File: src/rtl/pc_pkg.sv
// Shared types and default parameter values for the fetch-stage PC generator.
package pc_pkg;

  typedef enum logic {
    IDLE = 1'b0,
    RUN  = 1'b1
  } pc_state_e;

  localparam int unsigned PC_DEF_STEP      = 4;
  localparam logic [31:0] PC_DEF_RESET_VEC = 32'h0000_0000;
  localparam logic [31:0] PC_DEF_TRAP_VEC  = 32'h0000_0100;

endpackage

File: src/rtl/pc_gen_if.sv
// Control/status bundle between the fetch controller (master) and pc_gen (slave).
interface pc_gen_if #(
  parameter int unsigned XLEN = 32
);
  logic            start_i;
  logic            stall_i;
  logic            redirect_valid_i;
  logic [XLEN-1:0] redirect_pc_i;
  logic [XLEN-1:0] pc_o;
  logic            pc_valid_o;
  logic            redirect_pending_o;
  logic            misalign_o;
  logic [XLEN-1:0] badaddr_o;

  modport master (
    output start_i, stall_i, redirect_valid_i, redirect_pc_i,
    input  pc_o, pc_valid_o, redirect_pending_o, misalign_o, badaddr_o
  );

  modport slave (
    input  start_i, stall_i, redirect_valid_i, redirect_pc_i,
    output pc_o, pc_valid_o, redirect_pending_o, misalign_o, badaddr_o
  );
endinterface

File: src/rtl/pc_redirect_buf.sv
// One-entry holding register for a redirect that arrives while fetch is stalled.
// A write overwrites any older entry; consume and clear both empty it.
module pc_redirect_buf #(
  parameter int unsigned XLEN = 32
) (
  input  logic            clk_i,
  input  logic            rst_ni,
  input  logic            wr,
  input  logic            consume,
  input  logic            clr,
  input  logic [XLEN-1:0] wr_data,
  output logic            valid,
  output logic [XLEN-1:0] data
);

  // Occupancy flag: emptied on consume/clear, set on write.
  always_ff @(posedge clk_i or negedge rst_ni) begin
    if (!rst_ni) begin
      valid <= 1'b0;
    end else if (consume || clr) begin
      valid <= 1'b0;
    end else if (wr) begin
      valid <= 1'b1;
    end
  end

  // Payload register, overwritten by every write.
  // NOTE: the payload has no reset; it is only ever observed while valid is set.
  always_ff @(posedge clk_i) begin
    if (wr) begin
      data <= wr_data;
    end
  end

endmodule

File: src/rtl/pc_gen.sv
// Program-counter generator for the fetch stage: sequential increment,
// live redirect, stall-buffered redirect and an IDLE/RUN fetch gate.
// Build option: define PC_MISALIGN_TRAP_EN to divert misaligned targets to
// TRAP_VEC (with misalign_o/badaddr_o reporting); otherwise misaligned
// targets are silently aligned down.
module pc_gen
  import pc_pkg::*;
#(
  parameter int unsigned     XLEN      = 32,
  parameter logic [XLEN-1:0] RESET_VEC = XLEN'(PC_DEF_RESET_VEC),
  parameter int unsigned     STEP      = PC_DEF_STEP,
  parameter logic [XLEN-1:0] TRAP_VEC  = XLEN'(PC_DEF_TRAP_VEC)
) (
  input  logic     clk_i,
  input  logic     rst_ni,
  pc_gen_if.slave  bus
);

  // Low address bits that must be zero for an aligned target.
  localparam logic [XLEN-1:0] ALIGN_MASK = XLEN'(STEP - 1);
  localparam logic [XLEN-1:0] STEP_INC   = XLEN'(STEP);

  // Reject configurations that cannot work: STEP not a power of two, or a
  // trap vector that would itself be misaligned.
  if ((STEP == 0) || ((STEP & (STEP - 1)) != 0) ||
      ((TRAP_VEC & ALIGN_MASK) != '0)) begin : g_cfg_check
    $error("pc_gen: STEP must be a power of two and TRAP_VEC STEP-aligned");
  end

  pc_state_e       state_q, state_d;
  logic [XLEN-1:0] pc_q, pc_d;
  logic            pc_valid_q;
  logic            load_target;
  logic            pc_inc;
  logic [XLEN-1:0] target;
  logic [XLEN-1:0] load_pc;
  logic            buf_wr, buf_consume, buf_clr;
  logic            buf_valid;
  logic [XLEN-1:0] buf_data;

  pc_redirect_buf #(.XLEN(XLEN)) u_redirect_buf (
    .clk_i   (clk_i),
    .rst_ni  (rst_ni),
    .wr      (buf_wr),
    .consume (buf_consume),
    .clr     (buf_clr),
    .wr_data (bus.redirect_pc_i),
    .valid   (buf_valid),
    .data    (buf_data)
  );

  // Next-state and next-PC source selection.
  always_comb begin
    // NOTE: every signal driven here gets a default first so that no path leaves it unassigned and infers a latch.
    state_d     = bus.start_i ? RUN : IDLE;
    load_target = 1'b0;
    pc_inc      = 1'b0;
    target      = bus.redirect_pc_i;
    buf_wr      = 1'b0;
    buf_consume = 1'b0;
    buf_clr     = 1'b0;
    unique case (state_q)
      IDLE: begin
        // Boot-vector override; stall is irrelevant while idle.
        if (bus.redirect_valid_i) begin
          load_target = 1'b1;
          buf_clr     = 1'b1;
        end
      end
      RUN: begin
        if (bus.stall_i) begin
          buf_wr = bus.redirect_valid_i;
        end else if (bus.redirect_valid_i) begin
          // A live redirect wins even when fetch is being stopped.
          load_target = 1'b1;
          buf_clr     = 1'b1;
        end else if (bus.start_i && buf_valid) begin
          load_target = 1'b1;
          target      = buf_data;
          buf_consume = 1'b1;
        end else if (bus.start_i) begin
          pc_inc = 1'b1;
        end
      end
      default: ;
    endcase
  end

`ifdef PC_MISALIGN_TRAP_EN
  logic            target_misaligned;
  logic            misalign_q;
  logic [XLEN-1:0] badaddr_q;

  // Misaligned targets are diverted to the trap vector.
  always_comb begin
    target_misaligned = |(target & ALIGN_MASK);
    load_pc           = target_misaligned ? TRAP_VEC : target;
  end

  // One-cycle trap pulse together with the faulting address.
  always_ff @(posedge clk_i or negedge rst_ni) begin
    if (!rst_ni) begin
      misalign_q <= 1'b0;
      badaddr_q  <= '0;
    end else begin
      misalign_q <= load_target && target_misaligned;
      if (load_target && target_misaligned) begin
        badaddr_q <= target;
      end
    end
  end

  assign bus.misalign_o = misalign_q;
  assign bus.badaddr_o  = badaddr_q;
`else
  // Misaligned targets are aligned down; no trap reporting exists.
  always_comb begin
    load_pc = target & ~ALIGN_MASK;
  end

  assign bus.misalign_o = 1'b0;
  assign bus.badaddr_o  = '0;
`endif

  // Next-PC mux: loaded target, increment (wraps naturally), or hold.
  always_comb begin
    if (load_target) begin
      pc_d = load_pc;
    end else if (pc_inc) begin
      pc_d = pc_q + STEP_INC;
    end else begin
      pc_d = pc_q;
    end
  end

  // PC, fetch state and registered valid flag.
  always_ff @(posedge clk_i or negedge rst_ni) begin
    // NOTE: non-blocking assignments so every register samples pre-edge values regardless of statement order.
    if (!rst_ni) begin
      state_q    <= IDLE;
      pc_q       <= RESET_VEC;
      pc_valid_q <= 1'b0;
    end else begin
      state_q    <= state_d;
      pc_q       <= pc_d;
      pc_valid_q <= (state_d == RUN);
    end
  end

  assign bus.pc_o               = pc_q;
  assign bus.pc_valid_o         = pc_valid_q;
  assign bus.redirect_pending_o = buf_valid;

endmodule

File: src/flat_wrapper.sv
// flat-port wrapper written by rule: the top's interface ports become plain ports
module pc_gen_flat import pc_pkg::*;
#(
  parameter int unsigned     XLEN      = 32,
  parameter logic [XLEN-1:0] RESET_VEC = XLEN'(PC_DEF_RESET_VEC),
  parameter int unsigned     STEP      = PC_DEF_STEP,
  parameter logic [XLEN-1:0] TRAP_VEC  = XLEN'(PC_DEF_TRAP_VEC)
)
  (clk_i, rst_ni, bus_start_i, bus_stall_i, bus_redirect_valid_i, bus_redirect_pc_i, bus_pc_o, bus_pc_valid_o, bus_redirect_pending_o, bus_misalign_o, bus_badaddr_o);
  pc_gen_if #(.XLEN(XLEN)) bus_i ();
  input  logic clk_i;
  input  logic rst_ni;
  input wire logic [$bits(bus_i.start_i)-1:0] bus_start_i;
  input wire logic [$bits(bus_i.stall_i)-1:0] bus_stall_i;
  input wire logic [$bits(bus_i.redirect_valid_i)-1:0] bus_redirect_valid_i;
  input wire logic [$bits(bus_i.redirect_pc_i)-1:0] bus_redirect_pc_i;
  output wire logic [$bits(bus_i.pc_o)-1:0] bus_pc_o;
  output wire logic [$bits(bus_i.pc_valid_o)-1:0] bus_pc_valid_o;
  output wire logic [$bits(bus_i.redirect_pending_o)-1:0] bus_redirect_pending_o;
  output wire logic [$bits(bus_i.misalign_o)-1:0] bus_misalign_o;
  output wire logic [$bits(bus_i.badaddr_o)-1:0] bus_badaddr_o;
  assign bus_i.start_i = bus_start_i;
  assign bus_i.stall_i = bus_stall_i;
  assign bus_i.redirect_valid_i = bus_redirect_valid_i;
  assign bus_i.redirect_pc_i = bus_redirect_pc_i;
  assign bus_pc_o = bus_i.pc_o;
  assign bus_pc_valid_o = bus_i.pc_valid_o;
  assign bus_redirect_pending_o = bus_i.redirect_pending_o;
  assign bus_misalign_o = bus_i.misalign_o;
  assign bus_badaddr_o = bus_i.badaddr_o;
  pc_gen #(.XLEN(XLEN), .RESET_VEC(RESET_VEC), .STEP(STEP), .TRAP_VEC(TRAP_VEC)) u_core (.clk_i(clk_i), .rst_ni(rst_ni), .bus(bus_i));
endmodule
File: config.mk
export PLATFORM = ihp-sg13g2
export DESIGN_NAME = pc_gen_flat
export DESIGN_NICKNAME = d
export VERILOG_FILES = /design/src/rtl/pc_pkg.sv /design/src/rtl/pc_gen_if.sv /design/src/rtl/pc_redirect_buf.sv /design/src/rtl/pc_gen.sv /design/src/flat_wrapper.sv
export SDC_FILE = /design/constraint.sdc
export NUM_CORES = 1
export LEC_CHECK = 0
export BUFFER_PORTS_ARGS = -buffer_cell sg13g2_buf_2
export CORE_ASPECT_RATIO = 1.75
export CORE_UTILIZATION = 54
export DETAILED_ROUTE_END_ITERATION = 10
export PLACE_DENSITY = 0.87
export SYNTH_ARGS = -nofsm -noshare
export SYNTH_HDL_FRONTEND = slang
export SYNTH_HIERARCHICAL = 1
export SYNTH_SLANG_ARGS = --single-unit
File: constraint.sdc
create_clock -name clk_i -period 1.7 [get_ports clk_i]
set_input_delay 0 -clock clk_i [delete_from_list [all_inputs] [get_ports clk_i]]
set_output_delay 0 -clock clk_i [all_outputs]
set_load 0.02 [all_outputs]
==> results of run 1 <==
timing repair:
item                                   4_1_cts  5_1_grt
hold buffers                                33        0
endpoints found under the hold margin       51        0
setup buffers                                0        0
critical path, delay by kind of cell, from the launching register on:
kind	cells	cell delay, ns
AO/OA/AOI/OAI	1	0.19
flip-flops	1	0.25
AND/OR/NAND/NOR	4	0.88
final timing paths:
| check | to | slack, ns | cells after the start |
|---|---|---|---|
| worst max-delay path | u_core/bus.pc_o[26] | 0.24 | 5 |
| worst min-delay path | u_core/u_redirect_buf/valid | 0.03 | 4 |
| worst max register to register | u_core/bus.pc_o[26] | 0.24 | 5 |
| worst min register to register | u_core/u_redirect_buf/data[3] | 0.32 | 1 |
| max in group asynchronous | u_core/bus.pc_o[26] | 0.92 | 4 |
| min in group asynchronous | u_core/bus.pc_o[22] | 0.32 | 2 |
layer usage:
metal   GRT usage  up-vias  part of all wire
Metal5          0        -            0.0018
Metal4     0.0110        7             0.074
Metal3      0.121      141              0.37
Metal2      0.277     1452              0.55
Metal1          -     1595                 -
per-stage QoR:
stage | hold slack, ns | std cells
after floorplan | 0.0322 | 426
after global placement | 0.112 | 472
after detailed placement | 0.117 | 472
after CTS | 0.0218 | 524
after global routing | 0.0349 | 524
final | 0.0290 | 524
power breakdown:
part,switching (W),internal (W)
Sequential,0.000187,0.00232
Clock,0.000514,0.00141
Combinational,0.000418,0.000342
sequential cells by signal (all words and copies together), names as in the netlist:
name and flops:
u_core/u_redirect_buf/data 30, u_core/u_redirect_buf/valid 1, u_core/bus.pc_valid_o 1, u_core/bus.pc_o 30
cell type report:
cell class / instances / area [um2]
clock buffer: 17 / 749
tie: 65 / 472
fill: 482 / 2950
inverter: 8 / 43.5
clock inverter: 2 / 10.9
multi-input combinational: 236 / 2820
sequential: 62 / 3040
timing repair buffer: 134 / 1400
cells in the final DEF, fill, tap and decap left out, drive strengths merged, types with 14 or more instances in the layout:
master / count
buf: 118
dfrbpq: 62
mux2: 50
tielo: 35
dlygate4sd3: 33
tiehi: 30
o21ai: 24
nor2: 20
nand4: 19
a21oi: 18
nand3: 15
nor3: 14
==> results.cfg, run 1 <==
[outcome]
run_status = complete, but fails checks
failed_checks = max-fanout violations

[sta]
tightest_slew_ns = 0.380
finClkSkew_ns = 0.00954
relSlewSlack = 0.848
drv_fanout = 1
period_share = 0.862
rsz0062_at_grt = no
fin_crit_ns = 1.46
drv_slew = 0
fin_ws_ns = 0.235
final_hold_viol_count = 0
finalSetupViolCount = 0
fin_setup_tns_ns = 0
fmax_mhz = 683

[placement]
post-place-ws_ns = 0.253
gp_congestion = 0.516
place_hpwl_um = 10500
io_buffer_count = 66
placed_cell_area_um2 = 7230

[critical_path]
slowest_stage = nand4_1
cp-startpoint = u_core/bus.pc_o[2]
start_kind = register
critPathCaptureType = register
worstSetupPathType = reg2reg
crit_required_ns = 1.84
arrival_ns = 1.60
worstPathCellList = and4_1 > nand4_1 > nor2_2 > nand4_1 > a221oi_1
reg2reg_from = u_core/bus.pc_o[2]
slowest_delay_ns = 0.32
cpMostUsedCell = nand4_1
cp_max_fo = 7

[finish]
nNetsFinal = 561
antenna_cells = 0
design_area_um2 = 8530
post-route-util = 0.743
synthToLayoutAreaGrowth_pct = 31.7
drive_gt1_frac = 0.181

[route]
drt-initial-drc-count = 281
wl_per_cell_um = 27.0
wl_metal3_um = 5220
viasPerCell = 6.10
ant_nets = 0
metal2_length_um = 7850
wl_metal4_um = 1050
drc = 0
wl_um = 14100
dr.pass1.iters = 5
vias = 3195

[global_route]
grt_max_degree = 17
antenna_found_initial = 0
gr-total-overflow = 0
grt_pass1_vias = 3150
grt_pass1_wl_um = 21700
grt_usage = 0.0963

[cts]
clock_latency_ns = 0.29
cts_tree = built
clk_pin_slew_ns = 0.03
htreeDepth = 4
clock-root-buffer = buf_8
clk_path_buf_depth = 2
cts_sinks = 62
cts_resized = 0
cts-buffers-inserted = 17

[pwr]
peakVddDrop_v = 0.00889
power.density_nw_per_um2 = 609
finalPower_w = 0.00519
leakage_nw = 256

[floorplan]
core_area_um2 = 11500
initial_utilization = 0.564
die_y_um = 180
dieWidth_um = 118
nWellTaps = 0
pin_count = 104
rows = 37
die-area_um2 = 21200

[logic_synthesis]
syn_inst = 363
syn-cell-area_um2 = 6480
yosysWarnings = 5
avgSynthCellArea_um2 = 17.8

[min_path]
worst_hold_path_type = in2reg
min_from = bus_stall_i

[job]
maxCapViolations = 0
No activity file was read; power rests on OpenSTA's default activity.
==> inputs of run 2 (changes only) <==
CELL_PAD_IN_SITES_DETAIL_PLACEMENT = 1   (was not set)
CELL_PAD_IN_SITES_GLOBAL_PLACEMENT = 1   (was not set)
CORE_UTILIZATION = 43   (was 54)
==> run 2 against run 1 <==
Against the previous run: the run still ends with max-fanout violations unresolved; cell area up 0.47%; power up 0.41%; hold slack better by 0.17 ns; sequential share of layout area down 0.17 points; maximum frequency up 0.75%; die area up 19%.
==> results.cfg, run 2 (synthesis results as in run 1) <==
[outcome]
run_status = complete, but fails checks
failed_checks = max-fanout violations

[floorplan]
rows = 42
nWellTaps = 0
die-area_um2 = 25200
dieWidth_um = 128
core_area_um2 = 14600
pin_count = 104
die_y_um = 197
initial_utilization = 0.443

[placement]
gp_congestion = 0.500
io_buffer_count = 66
place_hpwl_um = 11700
post-place-ws_ns = 0.306
placed_cell_area_um2 = 7250

[critical_path]
arrival_ns = 1.60
worstSetupPathType = reg2reg
crit_required_ns = 1.84
path_delay_family = simple AND/OR/NAND/NOR gates
critPathCaptureType = register
crit_buf_inv = 1
start_kind = register
worstPathCellList = and4_1 > nand4_1 > buf_1 > nor3_1 > o21ai_1 > a221oi_1
slowest_stage = dfrbpq_1
cp_max_fo = 7
slowest_delay_ns = 0.25
ff2ff_setup_slack_ns = 0.25

[route]
vias = 3208
drc = 0
dr.pass1.iters = 4
drt-initial-drc-count = 186
viasPerCell = 6.11
wl_per_cell_um = 29.5
ant_nets = 0
wl_um = 15500

[sta]
drv_slew = 0
fin_crit_ns = 1.45
period_share = 0.855
rsz0062_at_grt = no
fin_setup_tns_ns = 0
final_hold_viol_count = 0
finalSetupViolCount = 0
drv_fanout = 1
finClkSkew_ns = 0.0223
fmax_mhz = 688
tightest_slew_ns = 0.367
relSlewSlack = 0.854
fin_ws_ns = 0.246

[cts]
clock-root-buffer = buf_8
htreeDepth = 4
cts-buffers-inserted = 17
cts_resized = 0
clk_path_buf_depth = 2
clock_latency_ns = 0.31
cts_tree = built
clk_pin_slew_ns = 0.03
cts_sinks = 62

[pwr]
power.density_nw_per_um2 = 608
leakage_nw = 392
finalPower_w = 0.00521
peakVddDrop_v = 0.00600

[global_route]
grt_usage = 0.0872
gr-total-overflow = 0
grt_pass1_wl_um = 23700
grt_pass1_vias = 3333
grt_max_degree = 17
antenna_found_initial = 0

[finish]
drive_gt1_frac = 0.190
layout_commonest_cell = buf_2
final_cell_mix = buf_2 (72), dfrbpq_1 (62), mux2_1 (46)
nNetsFinal = 562
synthToLayoutAreaGrowth_pct = 32.3
design_area_um2 = 8570
antenna_cells = 0

[min_path]
worst_hold_path_type = in2reg

[job]
maxCapViolations = 0
run 2: through the flow:
| stage | util | cells | hold WS [ns] |
|---|---|---|---|
| after global routing | 0.586 | 525 | 0.138 |
| after floorplan | - | 426 | 0.0322 |
| final | 0.586 | 525 | 0.201 |
| after CTS | 0.584 | 524 | 0.0268 |
| after global placement | 0.496 | 472 | 0.116 |
| after detailed placement | 0.496 | 472 | 0.125 |
run 2: report_power, final:
part,internal (W),switching [W]
Sequential,0.00232,0.000183
Combinational,0.000345,0.000420
Clock,0.00141,0.000533
Total,0.00408,0.00114
run 2: layout make-up:
cell class	instances	area (um2)
Multi-Input combinational cell	236	2820
Clock buffer	17	749
Fill cell	957	6060
Tie cell	65	472
Inverter	8	43.5
Sequential cell	62	3040
Clock inverter	2	10.9
Timing Repair Buffer	135	1440
run 2: path summary, 6_finish.rpt:
check                                         startpoint                       endpoint  depth (start not counted)
min in group asynchronous                         rst_ni            u_core/bus.pc_o[30]                          2
setup / recovery                      u_core/bus.pc_o[2]            u_core/bus.pc_o[20]                          6
max in group asynchronous                         rst_ni             u_core/bus.pc_o[9]                          4
hold reg to reg            u_core/u_redirect_buf/data[9]  u_core/u_redirect_buf/data[9]                          1
hold / removal                               bus_start_i          u_core/bus.pc_valid_o                          2
setup reg to reg                      u_core/bus.pc_o[2]            u_core/bus.pc_o[20]                          6
run 2: what timing repair did:
item / CTS / global route
hold buffers: 33 / 1
setup buffers: 0 / 0
hold endpoints to repair: 45 / 1
run 2: layer usage:
metal	up-vias	track usage	wire length [um]
Metal5	-	0	0
Metal4	0	0.00237	716
Metal3	98	0.110	5760
Metal2	1513	0.251	9030
Metal1	1597	-	-
==> inputs of run 3 (changes only) <==
PLACE_DENSITY = 0.84   (was 0.87)
==> run 3 against run 2 <==
Against the previous run: the flow still finishes with violations (max-fanout violations); flip-flop and latch count did not move; largest power group unchanged; non-clock buffer count is 3 lower; core utilization down 0.36 points; hold slack lost 0.17 ns; clock power about the same.
==> results.cfg, run 3 (synthesis results as in run 1) <==
[floorplan]
core_area_um2 = 14600
die-area_um2 = 25200
pin_count = 104
dieWidth_um = 128
die_y_um = 197
initial_utilization = 0.443
nWellTaps = 0
rows = 42

[critical_path]
path_delay_family = simple AND/OR/NAND/NOR gates
ff2ff_setup_slack_ns = 0.20
reg2reg_from = u_core/bus.pc_valid_o
cpMostUsedCell = a21oi_1
start_kind = register
cp-startpoint = u_core/bus.pc_valid_o
cp_max_fo = 8
arrival_ns = 1.66
worst-r2r-cell-count = 6
worstPathCellList = a21oi_1 > nor3_1 > buf_1 > nand3_1 > mux2_2 > a21oi_1
worstReg2RegEnd = u_core/bus.pc_o[13]
slowest_stage = dfrbpq_1
crit_buf_inv = 1
critPathCaptureType = register
slowest_delay_ns = 0.25
crit_required_ns = 1.86
worstSetupPathType = reg2reg

[outcome]
failed_checks = max-fanout violations
run_status = complete, but fails checks

[cts]
clk_pin_slew_ns = 0.03
postCtsSetupRepairBufs = 0
cts-buffers-inserted = 17
clock_latency_ns = 0.30
cts_sinks = 62
clock-root-buffer = buf_8
htreeDepth = 4
clk_path_buf_depth = 2
cts_tree = built

[sta]
relSlewSlack = 0.849
final_hold_viol_count = 0
finClkSkew_ns = 0.0101
fin_setup_tns_ns = 0
fmax_mhz = 667
fin_crit_ns = 1.50
rsz0062_at_grt = no
finalSetupViolCount = 0
tightest_slew_ns = 0.378
period_share = 0.881
drv_fanout = 1
drv_slew = 0

[finish]
fin_cells = 522
antenna_cells = 0
layout_commonest_cell = buf_2
drive_gt1_frac = 0.188
nNetsFinal = 559
final_cell_mix = buf_2 (70), dfrbpq_1 (62), mux2_1 (46)
synthToLayoutAreaGrowth_pct = 31.5
design_area_um2 = 8510
fillCellCount = 965

[pwr]
power.density_nw_per_um2 = 613
switchingPower_w = 0.00115
swShare = 0.220
clock_power_share = 0.373
intPower_w = 0.00407
leakage_nw = 392
p_comb_frac = 0.146
seqPwrFrac = 0.481
peakVddDrop_v = 0.00398

[route]
drc = 0
viasPerCell = 6.10
drt-initial-drc-count = 181
dr.pass1.iters = 4
vias = 3186
wl_per_cell_um = 30.1
ant_nets = 0
wl_um = 15700

[placement]
placedCellCount = 471
gp_congestion = 0.512
io_buffer_count = 66
place_hpwl_um = 12000
placed_cell_area_um2 = 7230

[job]
maxCapViolations = 0

[global_route]
grt_usage = 0.0889
antenna_found_initial = 0
grt_pass1_wl_um = 24200
gr-total-overflow = 0
grt_pass1_vias = 3346
grt_max_degree = 17

[min_path]
hold_depth = 4
worst_hold_path_type = in2reg
hold_path_end = u_core/u_redirect_buf/valid
min_from = bus_stall_i
run 3: power by group through the flow:
stage | logic [W] | registers, W | clock network (W)
6_report | 0.000764 | 0.00251 | 0.00195
5_1_grt | 0.000837 | 0.00255 | 0.00203
4_1_cts | 0.000765 | 0.00251 | 0.00197
3_5_place_dp | 0.000712 | 0.00252 | 0
3_3_place_gp | 0.000687 | 0.00250 | 0
2_1_floorplan | 0.000379 | 0.00256 | 0
run 3: metrics by stage:
step           hold slack [ns]  power, W  setup WS [ns]  utilization
2_1_floorplan           0.0322   0.00293          0.366            -
3_5_place_dp             0.126   0.00323          0.294        0.494
6_report                0.0342   0.00522          0.202        0.582
5_1_grt                 0.0194   0.00541         0.0988        0.582
4_1_cts                 0.0209   0.00525          0.232        0.582
3_3_place_gp             0.123   0.00318          0.348        0.494
run 3: worst reg2reg max path, stage by stage (launching register included):
cell and delay (ns):
dfrbpq_1 0.25, a21oi_1 0.19, nor3_1 0.21, buf_1 0.23, nand3_1 0.22, mux2_2 0.19
a21oi_1 0.08
run 3: per-layer routing:
| metal | vias up | wire length [um] | global-route usage |
|---|---|---|---|
| Metal5 | - | 24 | 0 |
| Metal1 | 1599 | - | - |
| Metal4 | 2 | 976 | 0.00673 |
| Metal2 | 1471 | 8880 | 0.250 |
| Metal3 | 114 | 5830 | 0.114 |
run 3: worst max path at each step:
stage	to	slack [ns]	cells after the start
finish	u_core/bus.pc_o[13]	0.20	6
global route	u_core/bus.pc_o[24]	0.1	6
CTS	u_core/bus.pc_o[24]	0.23	6
detailed placement	u_core/bus.pc_o[24]	0.29	6
global placement	u_core/bus.pc_o[29]	0.35	6
floorplan	u_core/bus.pc_o[29]	0.37	6
run 3: cell type report:
cell class,count,area (um2),area share
flip-flops and latches,62,3040,0.357
multi-input cells,236,2820,0.331
repair buffers,132,1380,0.162
clock buffers,17,749,0.0880
tie cells,65,472,0.0554
inverters,8,43.5,0.00511
clock inverters,2,10.9,0.00128
run 3: timing repair:
| action | CTS | global route |
|---|---|---|
| hold buffers | 32 | 0 |
| gates resized for setup | 0 | 0 |
| hold endpoints to repair | 45 | 0 |
